File: src/rtl/pipe_ctrl_pkg.sv
// Shared encodings for the Beta pipeline controller: ir_src selects, next-PC selects, FSM states.
package pipe_ctrl_pkg;
  localparam int NREG_BITS = 5;
  localparam logic [NREG_BITS-1:0] R_XP = 5'd30;
  localparam logic [NREG_BITS-1:0] R_ZERO = 5'd31;

  localparam logic [1:0] IR_SRC_DATA   = 2'b00;
  localparam logic [1:0] IR_SRC_NOP    = 2'b01;
  localparam logic [1:0] IR_SRC_EXCEPT = 2'b10;

  localparam logic [2:0] PC_SEL_INC   = 3'd0;
  localparam logic [2:0] PC_SEL_BR    = 3'd1;
  localparam logic [2:0] PC_SEL_JMP   = 3'd2;
  localparam logic [2:0] PC_SEL_ILLOP = 3'd3;
  localparam logic [2:0] PC_SEL_XADDR = 3'd4;
  localparam logic [2:0] PC_SEL_RESET = 3'd5;

  typedef enum logic {
    ST_RUN    = 1'b0,
    ST_XFLUSH = 1'b1
  } fsm_state_e;
endpackage

File: src/rtl/pipe_ctrl_if.sv
// Controller-facing bundle: stage decode status in, stall/ir_src/pc_sel controls out.
interface pipe_ctrl_if;
  import pipe_ctrl_pkg::*;

  logic [NREG_BITS-1:0] rf_ra;
  logic [NREG_BITS-1:0] rf_rb;
  logic                 rf_ra_used;
  logic                 rf_rb_used;
  logic                 rf_illop;
  logic                 rf_br_taken;
  logic                 rf_jmp;
  logic                 rf_kernel;
  logic [NREG_BITS-1:0] exec_rc;
  logic                 exec_ld;
  logic                 mem_wait;
  logic                 irq;

  logic                 stall_if;
  logic                 stall_rf;
  logic                 stall_exec;
  logic [1:0]           ir_src_rf;
  logic [1:0]           ir_src_exec;
  logic [1:0]           ir_src_mem;
  logic [2:0]           pc_sel;
  logic                 irq_ack;

  modport slave (
    input  rf_ra, rf_rb, rf_ra_used, rf_rb_used, rf_illop, rf_br_taken,
           rf_jmp, rf_kernel, exec_rc, exec_ld, mem_wait, irq,
    output stall_if, stall_rf, stall_exec, ir_src_rf, ir_src_exec,
           ir_src_mem, pc_sel, irq_ack
  );

  modport master (
    output rf_ra, rf_rb, rf_ra_used, rf_rb_used, rf_illop, rf_br_taken,
           rf_jmp, rf_kernel, exec_rc, exec_ld, mem_wait, irq,
    input  stall_if, stall_rf, stall_exec, ir_src_rf, ir_src_exec,
           ir_src_mem, pc_sel, irq_ack
  );
endinterface

File: src/rtl/pipe_ctrl_hazard_detect.sv
// Combinational load-use compare between the RF-stage sources and an in-flight load in EXEC.
// R31 reads as zero, so a load targeting it never creates a dependency.
module pipe_ctrl_hazard_detect
  import pipe_ctrl_pkg::*;
(
  input  logic [NREG_BITS-1:0] i_ra,
  input  logic [NREG_BITS-1:0] i_rb,
  input  logic                 i_ra_used,
  input  logic                 i_rb_used,
  input  logic [NREG_BITS-1:0] i_exec_rc,
  input  logic                 i_exec_ld,
  output logic                 o_load_use
);
  logic w_ra_hit;
  logic w_rb_hit;

  assign w_ra_hit   = i_ra_used && (i_ra == i_exec_rc);
  assign w_rb_hit   = i_rb_used && (i_rb == i_exec_rc);
  assign o_load_use = i_exec_ld && (i_exec_rc != R_ZERO) && (w_ra_hit || w_rb_hit);
endmodule

File: src/rtl/pipe_ctrl.sv
// Beta 5-stage pipeline controller: stalls, annulment, exception/interrupt entry sequencing.
// Outputs are combinational from the FSM state and current stage status.
module pipe_ctrl
  import pipe_ctrl_pkg::*;
(
  input  logic       clk,
  input  logic       rst,
  pipe_ctrl_if.slave bus
);
  logic       w_load_use;
  fsm_state_e r_state;
  fsm_state_e w_state_nxt;
  logic       r_irq_pend;
  logic       w_stall_if;
  logic       w_stall_rf;
  logic       w_stall_exec;
  logic [1:0] w_src_rf;
  logic [1:0] w_src_exec;
  logic [1:0] w_src_mem;
  logic [2:0] w_pc_sel;
  logic       w_irq_ack;

  pipe_ctrl_hazard_detect u_hazard (
    .i_ra       (bus.rf_ra),
    .i_rb       (bus.rf_rb),
    .i_ra_used  (bus.rf_ra_used),
    .i_rb_used  (bus.rf_rb_used),
    .i_exec_rc  (bus.exec_rc),
    .i_exec_ld  (bus.exec_ld),
    .o_load_use (w_load_use)
  );

  always_comb begin
    w_stall_if   = 1'b0;
    w_stall_rf   = 1'b0;
    w_stall_exec = 1'b0;
    w_src_rf     = IR_SRC_DATA;
    w_src_exec   = IR_SRC_DATA;
    w_src_mem    = IR_SRC_DATA;
    w_pc_sel     = PC_SEL_INC;
    w_irq_ack    = 1'b0;
    w_state_nxt  = r_state;

    if (rst) begin
      w_src_rf   = IR_SRC_NOP;
      w_src_exec = IR_SRC_NOP;
      w_src_mem  = IR_SRC_NOP;
      w_pc_sel   = PC_SEL_RESET;
    end else if (bus.mem_wait) begin
      w_stall_if   = 1'b1;
      w_stall_rf   = 1'b1;
      w_stall_exec = 1'b1;
    end else if (w_load_use) begin
      // Bubble into EXEC; redirects wait until the dependent instruction can issue.
      w_stall_if = 1'b1;
      w_stall_rf = 1'b1;
      w_src_exec = IR_SRC_NOP;
    end else begin
      case (r_state)
        ST_RUN: begin
          if (bus.rf_illop) begin
            w_src_exec  = IR_SRC_EXCEPT;
            w_src_rf    = IR_SRC_NOP;
            w_pc_sel    = PC_SEL_ILLOP;
            w_state_nxt = ST_XFLUSH;
          end else if (r_irq_pend && !bus.rf_kernel) begin
            w_src_exec  = IR_SRC_EXCEPT;
            w_src_rf    = IR_SRC_NOP;
            w_pc_sel    = PC_SEL_XADDR;
            w_irq_ack   = 1'b1;
            w_state_nxt = ST_XFLUSH;
          end else if (bus.rf_br_taken) begin
            w_src_rf = IR_SRC_NOP;
            w_pc_sel = bus.rf_jmp ? PC_SEL_JMP : PC_SEL_BR;
          end
        end
        ST_XFLUSH: begin
          // RF holds the fetch that followed the trapping instruction.
          w_src_rf    = IR_SRC_NOP;
          w_state_nxt = ST_RUN;
        end
        default: w_state_nxt = ST_RUN;
      endcase
    end
  end

  always_ff @(posedge clk) begin
    if (rst) begin
      r_state    <= ST_RUN;
      r_irq_pend <= 1'b0;
    end else if (!bus.mem_wait) begin
      r_state <= w_state_nxt;
      if (w_irq_ack)
        r_irq_pend <= 1'b0;
      else if (bus.irq)
        r_irq_pend <= 1'b1;
    end
  end

  assign bus.stall_if    = w_stall_if;
  assign bus.stall_rf    = w_stall_rf;
  assign bus.stall_exec  = w_stall_exec;
  assign bus.ir_src_rf   = w_src_rf;
  assign bus.ir_src_exec = w_src_exec;
  assign bus.ir_src_mem  = w_src_mem;
  assign bus.pc_sel      = w_pc_sel;
  assign bus.irq_ack     = w_irq_ack;
endmodule

File: src/flat_wrapper.sv
// flat-port wrapper written by rule: the top's interface ports become plain ports
module pipe_ctrl_flat import pipe_ctrl_pkg::*;
  (clk, rst, bus_rf_ra, bus_rf_rb, bus_rf_ra_used, bus_rf_rb_used, bus_rf_illop, bus_rf_br_taken, bus_rf_jmp, bus_rf_kernel, bus_exec_rc, bus_exec_ld, bus_mem_wait, bus_irq, bus_stall_if, bus_stall_rf, bus_stall_exec, bus_ir_src_rf, bus_ir_src_exec, bus_ir_src_mem, bus_pc_sel, bus_irq_ack);
  pipe_ctrl_if bus_i ();
  input  logic clk;
  input  logic rst;
  input wire logic [$bits(bus_i.rf_ra)-1:0] bus_rf_ra;
  input wire logic [$bits(bus_i.rf_rb)-1:0] bus_rf_rb;
  input wire logic [$bits(bus_i.rf_ra_used)-1:0] bus_rf_ra_used;
  input wire logic [$bits(bus_i.rf_rb_used)-1:0] bus_rf_rb_used;
  input wire logic [$bits(bus_i.rf_illop)-1:0] bus_rf_illop;
  input wire logic [$bits(bus_i.rf_br_taken)-1:0] bus_rf_br_taken;
  input wire logic [$bits(bus_i.rf_jmp)-1:0] bus_rf_jmp;
  input wire logic [$bits(bus_i.rf_kernel)-1:0] bus_rf_kernel;
  input wire logic [$bits(bus_i.exec_rc)-1:0] bus_exec_rc;
  input wire logic [$bits(bus_i.exec_ld)-1:0] bus_exec_ld;
  input wire logic [$bits(bus_i.mem_wait)-1:0] bus_mem_wait;
  input wire logic [$bits(bus_i.irq)-1:0] bus_irq;
  output wire logic [$bits(bus_i.stall_if)-1:0] bus_stall_if;
  output wire logic [$bits(bus_i.stall_rf)-1:0] bus_stall_rf;
  output wire logic [$bits(bus_i.stall_exec)-1:0] bus_stall_exec;
  output wire logic [$bits(bus_i.ir_src_rf)-1:0] bus_ir_src_rf;
  output wire logic [$bits(bus_i.ir_src_exec)-1:0] bus_ir_src_exec;
  output wire logic [$bits(bus_i.ir_src_mem)-1:0] bus_ir_src_mem;
  output wire logic [$bits(bus_i.pc_sel)-1:0] bus_pc_sel;
  output wire logic [$bits(bus_i.irq_ack)-1:0] bus_irq_ack;
  assign bus_i.rf_ra = bus_rf_ra;
  assign bus_i.rf_rb = bus_rf_rb;
  assign bus_i.rf_ra_used = bus_rf_ra_used;
  assign bus_i.rf_rb_used = bus_rf_rb_used;
  assign bus_i.rf_illop = bus_rf_illop;
  assign bus_i.rf_br_taken = bus_rf_br_taken;
  assign bus_i.rf_jmp = bus_rf_jmp;
  assign bus_i.rf_kernel = bus_rf_kernel;
  assign bus_i.exec_rc = bus_exec_rc;
  assign bus_i.exec_ld = bus_exec_ld;
  assign bus_i.mem_wait = bus_mem_wait;
  assign bus_i.irq = bus_irq;
  assign bus_stall_if = bus_i.stall_if;
  assign bus_stall_rf = bus_i.stall_rf;
  assign bus_stall_exec = bus_i.stall_exec;
  assign bus_ir_src_rf = bus_i.ir_src_rf;
  assign bus_ir_src_exec = bus_i.ir_src_exec;
  assign bus_ir_src_mem = bus_i.ir_src_mem;
  assign bus_pc_sel = bus_i.pc_sel;
  assign bus_irq_ack = bus_i.irq_ack;
  pipe_ctrl u_core (.clk(clk), .rst(rst), .bus(bus_i));
endmodule
File: config.mk
export PLATFORM = asap7
export DESIGN_NAME = pipe_ctrl_flat
export DESIGN_NICKNAME = d
export VERILOG_FILES = /design/src/rtl/pipe_ctrl_pkg.sv /design/src/rtl/pipe_ctrl_if.sv /design/src/rtl/pipe_ctrl_hazard_detect.sv /design/src/rtl/pipe_ctrl.sv /design/src/flat_wrapper.sv
export SDC_FILE = /design/constraint.sdc
export NUM_CORES = 1
export LEC_CHECK = 0
export ABC_AREA = 1
export BUFFER_PORTS_ARGS = -buffer_cell BUFx2_ASAP7_75t_R
export CELL_PAD_IN_SITES_DETAIL_PLACEMENT = 0
export CELL_PAD_IN_SITES_GLOBAL_PLACEMENT = 1
export CORE_ASPECT_RATIO = 1.1
export CORE_MARGIN = 1.2
export CORE_UTILIZATION = 32
export CORNER = TC
export DETAILED_ROUTE_END_ITERATION = 10
export GPL_ROUTABILITY_DRIVEN = 0
export GPL_TIMING_DRIVEN = 0
export HOLD_SLACK_MARGIN = 5.0
export PLACE_DENSITY_LB_ADDON = 0.05
export RECOVER_POWER = 100
export SLEW_MARGIN = 0
export SYNTH_ARGS = -nofsm -noshare
export SYNTH_HDL_FRONTEND = slang
export SYNTH_SLANG_ARGS = --single-unit
File: constraint.sdc
# times in ps, capacitances in fF
create_clock -name clk -period 710 [get_ports clk]
set_input_delay 142 -clock clk [delete_from_list [all_inputs] [get_ports clk]]
set_output_delay 142 -clock clk [all_outputs]
set_load 3 [all_outputs]
Word level (Yosys, flattened, before mapping)

Index checks and enable logic that the tools add are counted.

Register bits after elaboration: 2
Bits of input ports: 26
Logic and storage cells: 55

Equal/unequal tests: 3
Muxes and demuxes: 37
Bitwise gates (word level): 3
Reductions and logical operators: 10

Operator list:

| kind                 | count |
|---|---|
| $mux W2              | 12 |
| $mux W3              | 7 |
| $mux W1              | 16 |
| $eq A5 B5 Y1         | 2 |
| $logic_and A1 B1 Y1  | 5 |
| $ne A5 B5 Y1 const B | 1 |
| $pmux W2 S2          | 1 |
| $reduce_and A2 Y1    | 2 |
| $not A1 Y1           | 3 |
| $pmux W1 S2          | 1 |
| $reduce_bool A2 Y1   | 1 |
| $logic_not A1 Y1     | 1 |
| $logic_or A1 B1 Y1   | 1 |

Longest topological paths before layout

Depth in word-level cells: 10
Mapped depth: 7
Mapped depth without buffers: 7

By module

A second synthesis with hierarchy kept.

Cell total of the unflattened synthesis: 63
Area total of the unflattened synthesis: 6.969 µm²

Modules (own cells, without submodules):

| module                  | instances | cells an instance | area an instance (µm²) | sequential area each (µm²) |
|---|---|---|---|---|
| pipe_ctrl               | 1         | 38                | 3.864                  | 0.583 |
| pipe_ctrl_hazard_detect | 1         | 25                | 3.106                  | 0.000 |

Worst setup path before layout

No wires, ideal clock.

Path type: input port to output port
From: input port bus_exec_rc[0]
To: output port bus_stall_rf
Data arrival time: 309.6 ps
Data required time: 568.0 ps
Slack: 258.4 ps
Stages on the path: 7
Buffers on the path: 1
Cell sequence: XOR2x2 > NOR2x2 > NAND3x2 > NAND2x1 > AOI21x1 > NOR2x2 > BUFx2

Cells in the longest elaborated chain, start to end: 7

Ends and longest elaborated chain:

| what                                   | RTL line                                                     | text |
|---|---|---|
| from (decl)                            | flat_wrapper.sv:15                                           | `input wire logic [$bits(bus_i.exec_rc)-1:0] bus_exec_rc;` |
| $eq A5 B5 Y1 (on tied branches)        | pipe_ctrl_hazard_detect.sv:17, pipe_ctrl_hazard_detect.sv:18 |  |
| $logic_and A1 B1 Y1 (on tied branches) | pipe_ctrl_hazard_detect.sv:17, pipe_ctrl_hazard_detect.sv:18 |  |
| $logic_or A1 B1 Y1                     | pipe_ctrl_hazard_detect.sv:19                                | `assign o_load_use = i_exec_ld && (i_exec_rc != R_ZERO) && (w_ra_hit \|\| w_rb_hit);` |
| $logic_and A1 B1 Y1 (*)                | pipe_ctrl_hazard_detect.sv:19                                |  |
| $mux W1 (*) (3 in a row)               | --                                                           |  |
| to (decl)                              | flat_wrapper.sv:20                                           | `output wire logic [$bits(bus_i.stall_rf)-1:0] bus_stall_rf;` |

Mark *: on every way between the ends. The rest lies on a longest branch, timed or not.

Worst setup path after layout

From: input port bus_exec_rc[4]
To: output port bus_stall_rf

Cells in the longest elaborated chain, start to end: 7

Ends and longest elaborated chain:

| what                                   | RTL line                                                     | text |
|---|---|---|
| $eq A5 B5 Y1 (on tied branches)        | pipe_ctrl_hazard_detect.sv:17, pipe_ctrl_hazard_detect.sv:18 |  |
| $logic_and A1 B1 Y1 (on tied branches) | pipe_ctrl_hazard_detect.sv:17, pipe_ctrl_hazard_detect.sv:18 |  |
| $logic_or A1 B1 Y1                     | pipe_ctrl_hazard_detect.sv:19                                |  |
| $logic_and A1 B1 Y1 (*)                | pipe_ctrl_hazard_detect.sv:19                                |  |
| $mux W1 (*)                            | pipe_ctrl.sv:53                                              | `end else if (w_load_use) begin` |
| $mux W1 (*)                            | pipe_ctrl.sv:49                                              | `end else if (bus.mem_wait) begin` |
| $mux W1 (*)                            | pipe_ctrl.sv:44                                              | `if (rst) begin` |

Marks and branches as above.

==> metrics list <==
- Fin crit share: 0.699
- The clock reaches the later pin of the worst-skew pair after 33 ps.
* Area taken by flip-flops and latches: 0.583 um^2
* Fraction of final layout cells sized beyond drive strength 1: 0.590
* Half-perimeter wire length after placement: about 150 um
* Setup TNS Final: 0 ps
* Relative slew slack: 0.790
- Cell occurring most often along the worst timing path: BUFx2_ASAP7_75t_R
- Flip-flop and latch count after synthesis: 2
- P&R area growth vs syn: 51.8%
- Average routed wire per standard cell: 1.13 um
- The critical path contains buffers and inverters numbering 3 combined.
* Max Slew Vio Count: 0
- The analysis attributes to cell leakage a power of a little over 8 nW.
- Overall overflow remaining after global route: 0
* TritonCTS clock tree: done
* Setup repair after global routing missed its margin: no
* Clock transition time at the flip-flop clock pins of the worst setup and hold paths: 7 ps
- Total die area: 51.8 um^2
- The count of endpoints failing hold in the final timing report was 0.
- Max Cap Viol: 0
- Cell Rows: 18
- Once detail routing completed, the nets flagged for antenna violations numbered 0.
- Number of setup buffers added after CTS: 0
- Worst-case clock buffer depth: 2
- Vias per cell: 4.53
- Wire length of the first global-routing pass: 271 um
* Power density over cell area: ~2200 nW/um^2
* # diodes: 0
- The die is between 7 and 8 um tall.
* Final net count: approximately 130
- Biggest cell delay along the critical path: 36 ps
- Post-synthesis sequential area ratio: 0.0794
- The share of synthesized area in the top cell type comes to 0.218.
* Slew of the pin with the lowest slew margin: 67.1 ps
- Measured along the x axis, the die boundary spans 6.97 um.
- Detailed router's first-iteration violation count: 18
* Area of the core: 21.8 um^2
* Min Tclk post-route: 497 ps
- WL final: 160 um
- Cell area after synthesis: 7.35 um^2
- Ranked by total cell area, the synthesized netlist is headed by XOR2x2_ASAP7_75t_R, AOI21x1_ASAP7_75t_R, NOR2x1_ASAP7_75t_R.
* Detailed-routing iteration count for the pre-antenna-repair pass: 2
* Run status: finished clean
- In this run, distinct cell masters in the synthesized netlist total 18.
* Starting density of the core: 0.337
* Cell chain of the critical path: BUFx2 > XOR2x2 > NOR2x1 > NAND3x2 > NAND2x1 > AOI21x1 > NOR2x2 > BUFx2 > BUFx2
* I/O pin count: 39
* Post-CTS resize count: 0
- Overall fraction of global-route tracks in use: 0.0403
* Total power: around 0.024 mW
- Number of fill cells: 144
- On the final layout, the worst clock skew is 1.05 ps.
- The slowest stage of the critical path belongs to the cell AOI21x1_ASAP7_75t_R.
- Peak supply drop: about 0.41 mV
- Entering global routing, the biggest net connects 10 pins.
- The number of global-route vias before repair is 673.
- Cells after Synth: 66
- Critical path launch point type: primary input
- At the worst endpoint, the required time is 568 ps.
* Critical path capture point type: output port
- Port buffering added 35 buffers.
- For this run, the number of Yosys warnings is 1.
- Static timing analysis puts the maximum clock frequency at 2.01 GHz.
- The min-delay analysis places its worst path in the category reg -> reg.
* Crit Path Category: in -> out
- Number of buffers inserted for hold repair after clock tree synthesis: 0
- Total clock buffers created by CTS: 3
* Multi-input logic area: around 5.9 um^2
* # clock sinks: 2
* Total of endpoints with negative setup slack in the final report: 0
- A synthesized cell averages 0.111 um^2.
- Of all nets on the critical path, the largest fanout is 7.
- After detailed routing, the number of remaining DRC violations is 0.
- Number of vias in the routed layout: around 640
- Post-synthesis cell type with the largest combined area: XOR2x2_ASAP7_75t_R
* CP top delay family: simple AND/OR/NAND/NOR gates
* Critical path arrival: ~350 ps
- Hold slack final: 67.2 ps
* H-tree lvl count: 1
- Root buffer selected by CTS: BUFx2_ASAP7_75t_R
## per-stage QoR
step / std cells / utilization / cell area [um^2] / worst slack, ps
2_1_floorplan: 67 / - / 7.39 / 258
3_3_place_gp: 138 / 0.505 / 11.0 / 216
3_5_place_dp: 138 / 0.505 / 11.0 / 215
4_1_cts: 141 / 0.515 / 11.2 / 215
5_1_grt: 141 / 0.512 / 11.2 / 203
6_report: 141 / 0.512 / 11.2 / 213
## registers in the layout, summed over array words and instances, names as in the netlist
register,flops
u_core.r_irq_pend,1
u_core.r_state,1
## layout by cell type, fill, tap and decap left out
| cell type | count |
|---|---|
| BUFx2_ASAP7_75t_R | 43 |
| INVx1_ASAP7_75t_R | 10 |
| XOR2x2_ASAP7_75t_R | 10 |
| NOR2x1_ASAP7_75t_R | 8 |
| AOI21x1_ASAP7_75t_R | 6 |
| AND2x2_ASAP7_75t_R | 4 |
| AO21x1_ASAP7_75t_R | 4 |
| NOR2x2_ASAP7_75t_R | 3 |
| NAND2x1_ASAP7_75t_R | 3 |
| NAND3x1_ASAP7_75t_R | 2 |
| OAI21x1_ASAP7_75t_R | 2 |
| AND3x1_ASAP7_75t_R | 2 |
| TIELOx1_ASAP7_75t_R | 2 |
| DFFHQNx1_ASAP7_75t_R | 2 |
| NAND3x2_ASAP7_75t_R | 1 |
| OA21x2_ASAP7_75t_R | 1 |
| NOR3x1_ASAP7_75t_R | 1 |
| AOI211x1_ASAP7_75t_R | 1 |
## path summary, 6_finish.rpt
check | startpoint | to | slack (ps) | cells past startpoint
worst max-delay path | bus_exec_rc[4] | bus_stall_rf | 213 | 9
worst min-delay path | u_core.r_irq_pend$_SDFFE_PP0P_ | u_core.r_irq_pend$_SDFFE_PP0P_ | 67 | 3
worst max register to register | u_core.r_state$_SDFFE_PP0P_ | u_core.r_irq_pend$_SDFFE_PP0P_ | 548 | 4
worst min register to register | u_core.r_irq_pend$_SDFFE_PP0P_ | u_core.r_irq_pend$_SDFFE_PP0P_ | 67 | 3
## cells in the mapped netlist
library cell / instances
INVx1_ASAP7_75t_R: 10
XOR2x2_ASAP7_75t_R: 10
NOR2x1_ASAP7_75t_R: 7
AOI21x1_ASAP7_75t_R: 6
BUFx2_ASAP7_75t_R: 5
AND2x2_ASAP7_75t_R: 4
AO21x1_ASAP7_75t_R: 4
NOR2x2_ASAP7_75t_R: 4
NAND2x1_ASAP7_75t_R: 3
AND3x1_ASAP7_75t_R: 2
DFFHQNx1_ASAP7_75t_R: 2
NAND3x1_ASAP7_75t_R: 2
OAI21x1_ASAP7_75t_R: 2
AOI211x1_ASAP7_75t_R: 1
NAND3x2_ASAP7_75t_R: 1
NOR3x1_ASAP7_75t_R: 1
OA21x2_ASAP7_75t_R: 1
TIELOx1_ASAP7_75t_R: 1
## area by class of cell
type / count / share of cell area
Sequential cell: 2 / 0.0523
Buffer: 5 / 0.0327
Inverter: 10 / 0.0392
Timing Repair Buffer: 35 / 0.229
Tap cell: 36 / 0.0941
Multi-Input combinational cell: 48 / 0.525
Tie cell: 2 / 0.00784
Clock buffer: 3 / 0.0196
## worst min-delay path, cell delays in order (launching register included)
cell and delay [ps]:
DFFHQNx1_ASAP7_75t_R 46, INVx1_ASAP7_75t_R 13, AOI21x1_ASAP7_75t_R 10, AOI211x1_ASAP7_75t_R 9
## logic make-up (layout without fill, tap and decap cells)
family | after synthesis | count (layout) | share of synthesized area
AOI/OAI and AO/OA | 14 | 14 | 0.212
xor gates and xnor gates | 10 | 10 | 0.218
buffers and inverters | 15 | 53 | 0.109
DFF | 2 | 2 | 0.0794
other | 1 | 2 | 0.00595
and+or+nand+nor | 24 | 24 | 0.375
## routing by layer
metal / track usage / vias to the layer above / wire length (um) / share of wire
M1: - / 278 / - / -
M6: 0 / 0 / 0 / 0
M3: 0.0566 / 43 / 55 / 0.34
M4: 0.0213 / 20 / 19 / 0.12
M2: 0.0885 / 298 / 65 / 0.41
M5: 0.0368 / 0 / 20 / 0.13
M7: 0 / - / 0 / 0
## power breakdown
part	leakage [nW]	internal [mW]	total [mW]	switching (mW)
clock	0.205	0.00421	0.00598	0.00177
sequential	0.451	0.00366	0.00374	0.0000790
combinational	7.48	0.00717	0.0145	0.00733
(Power assumes the default switching activity.)
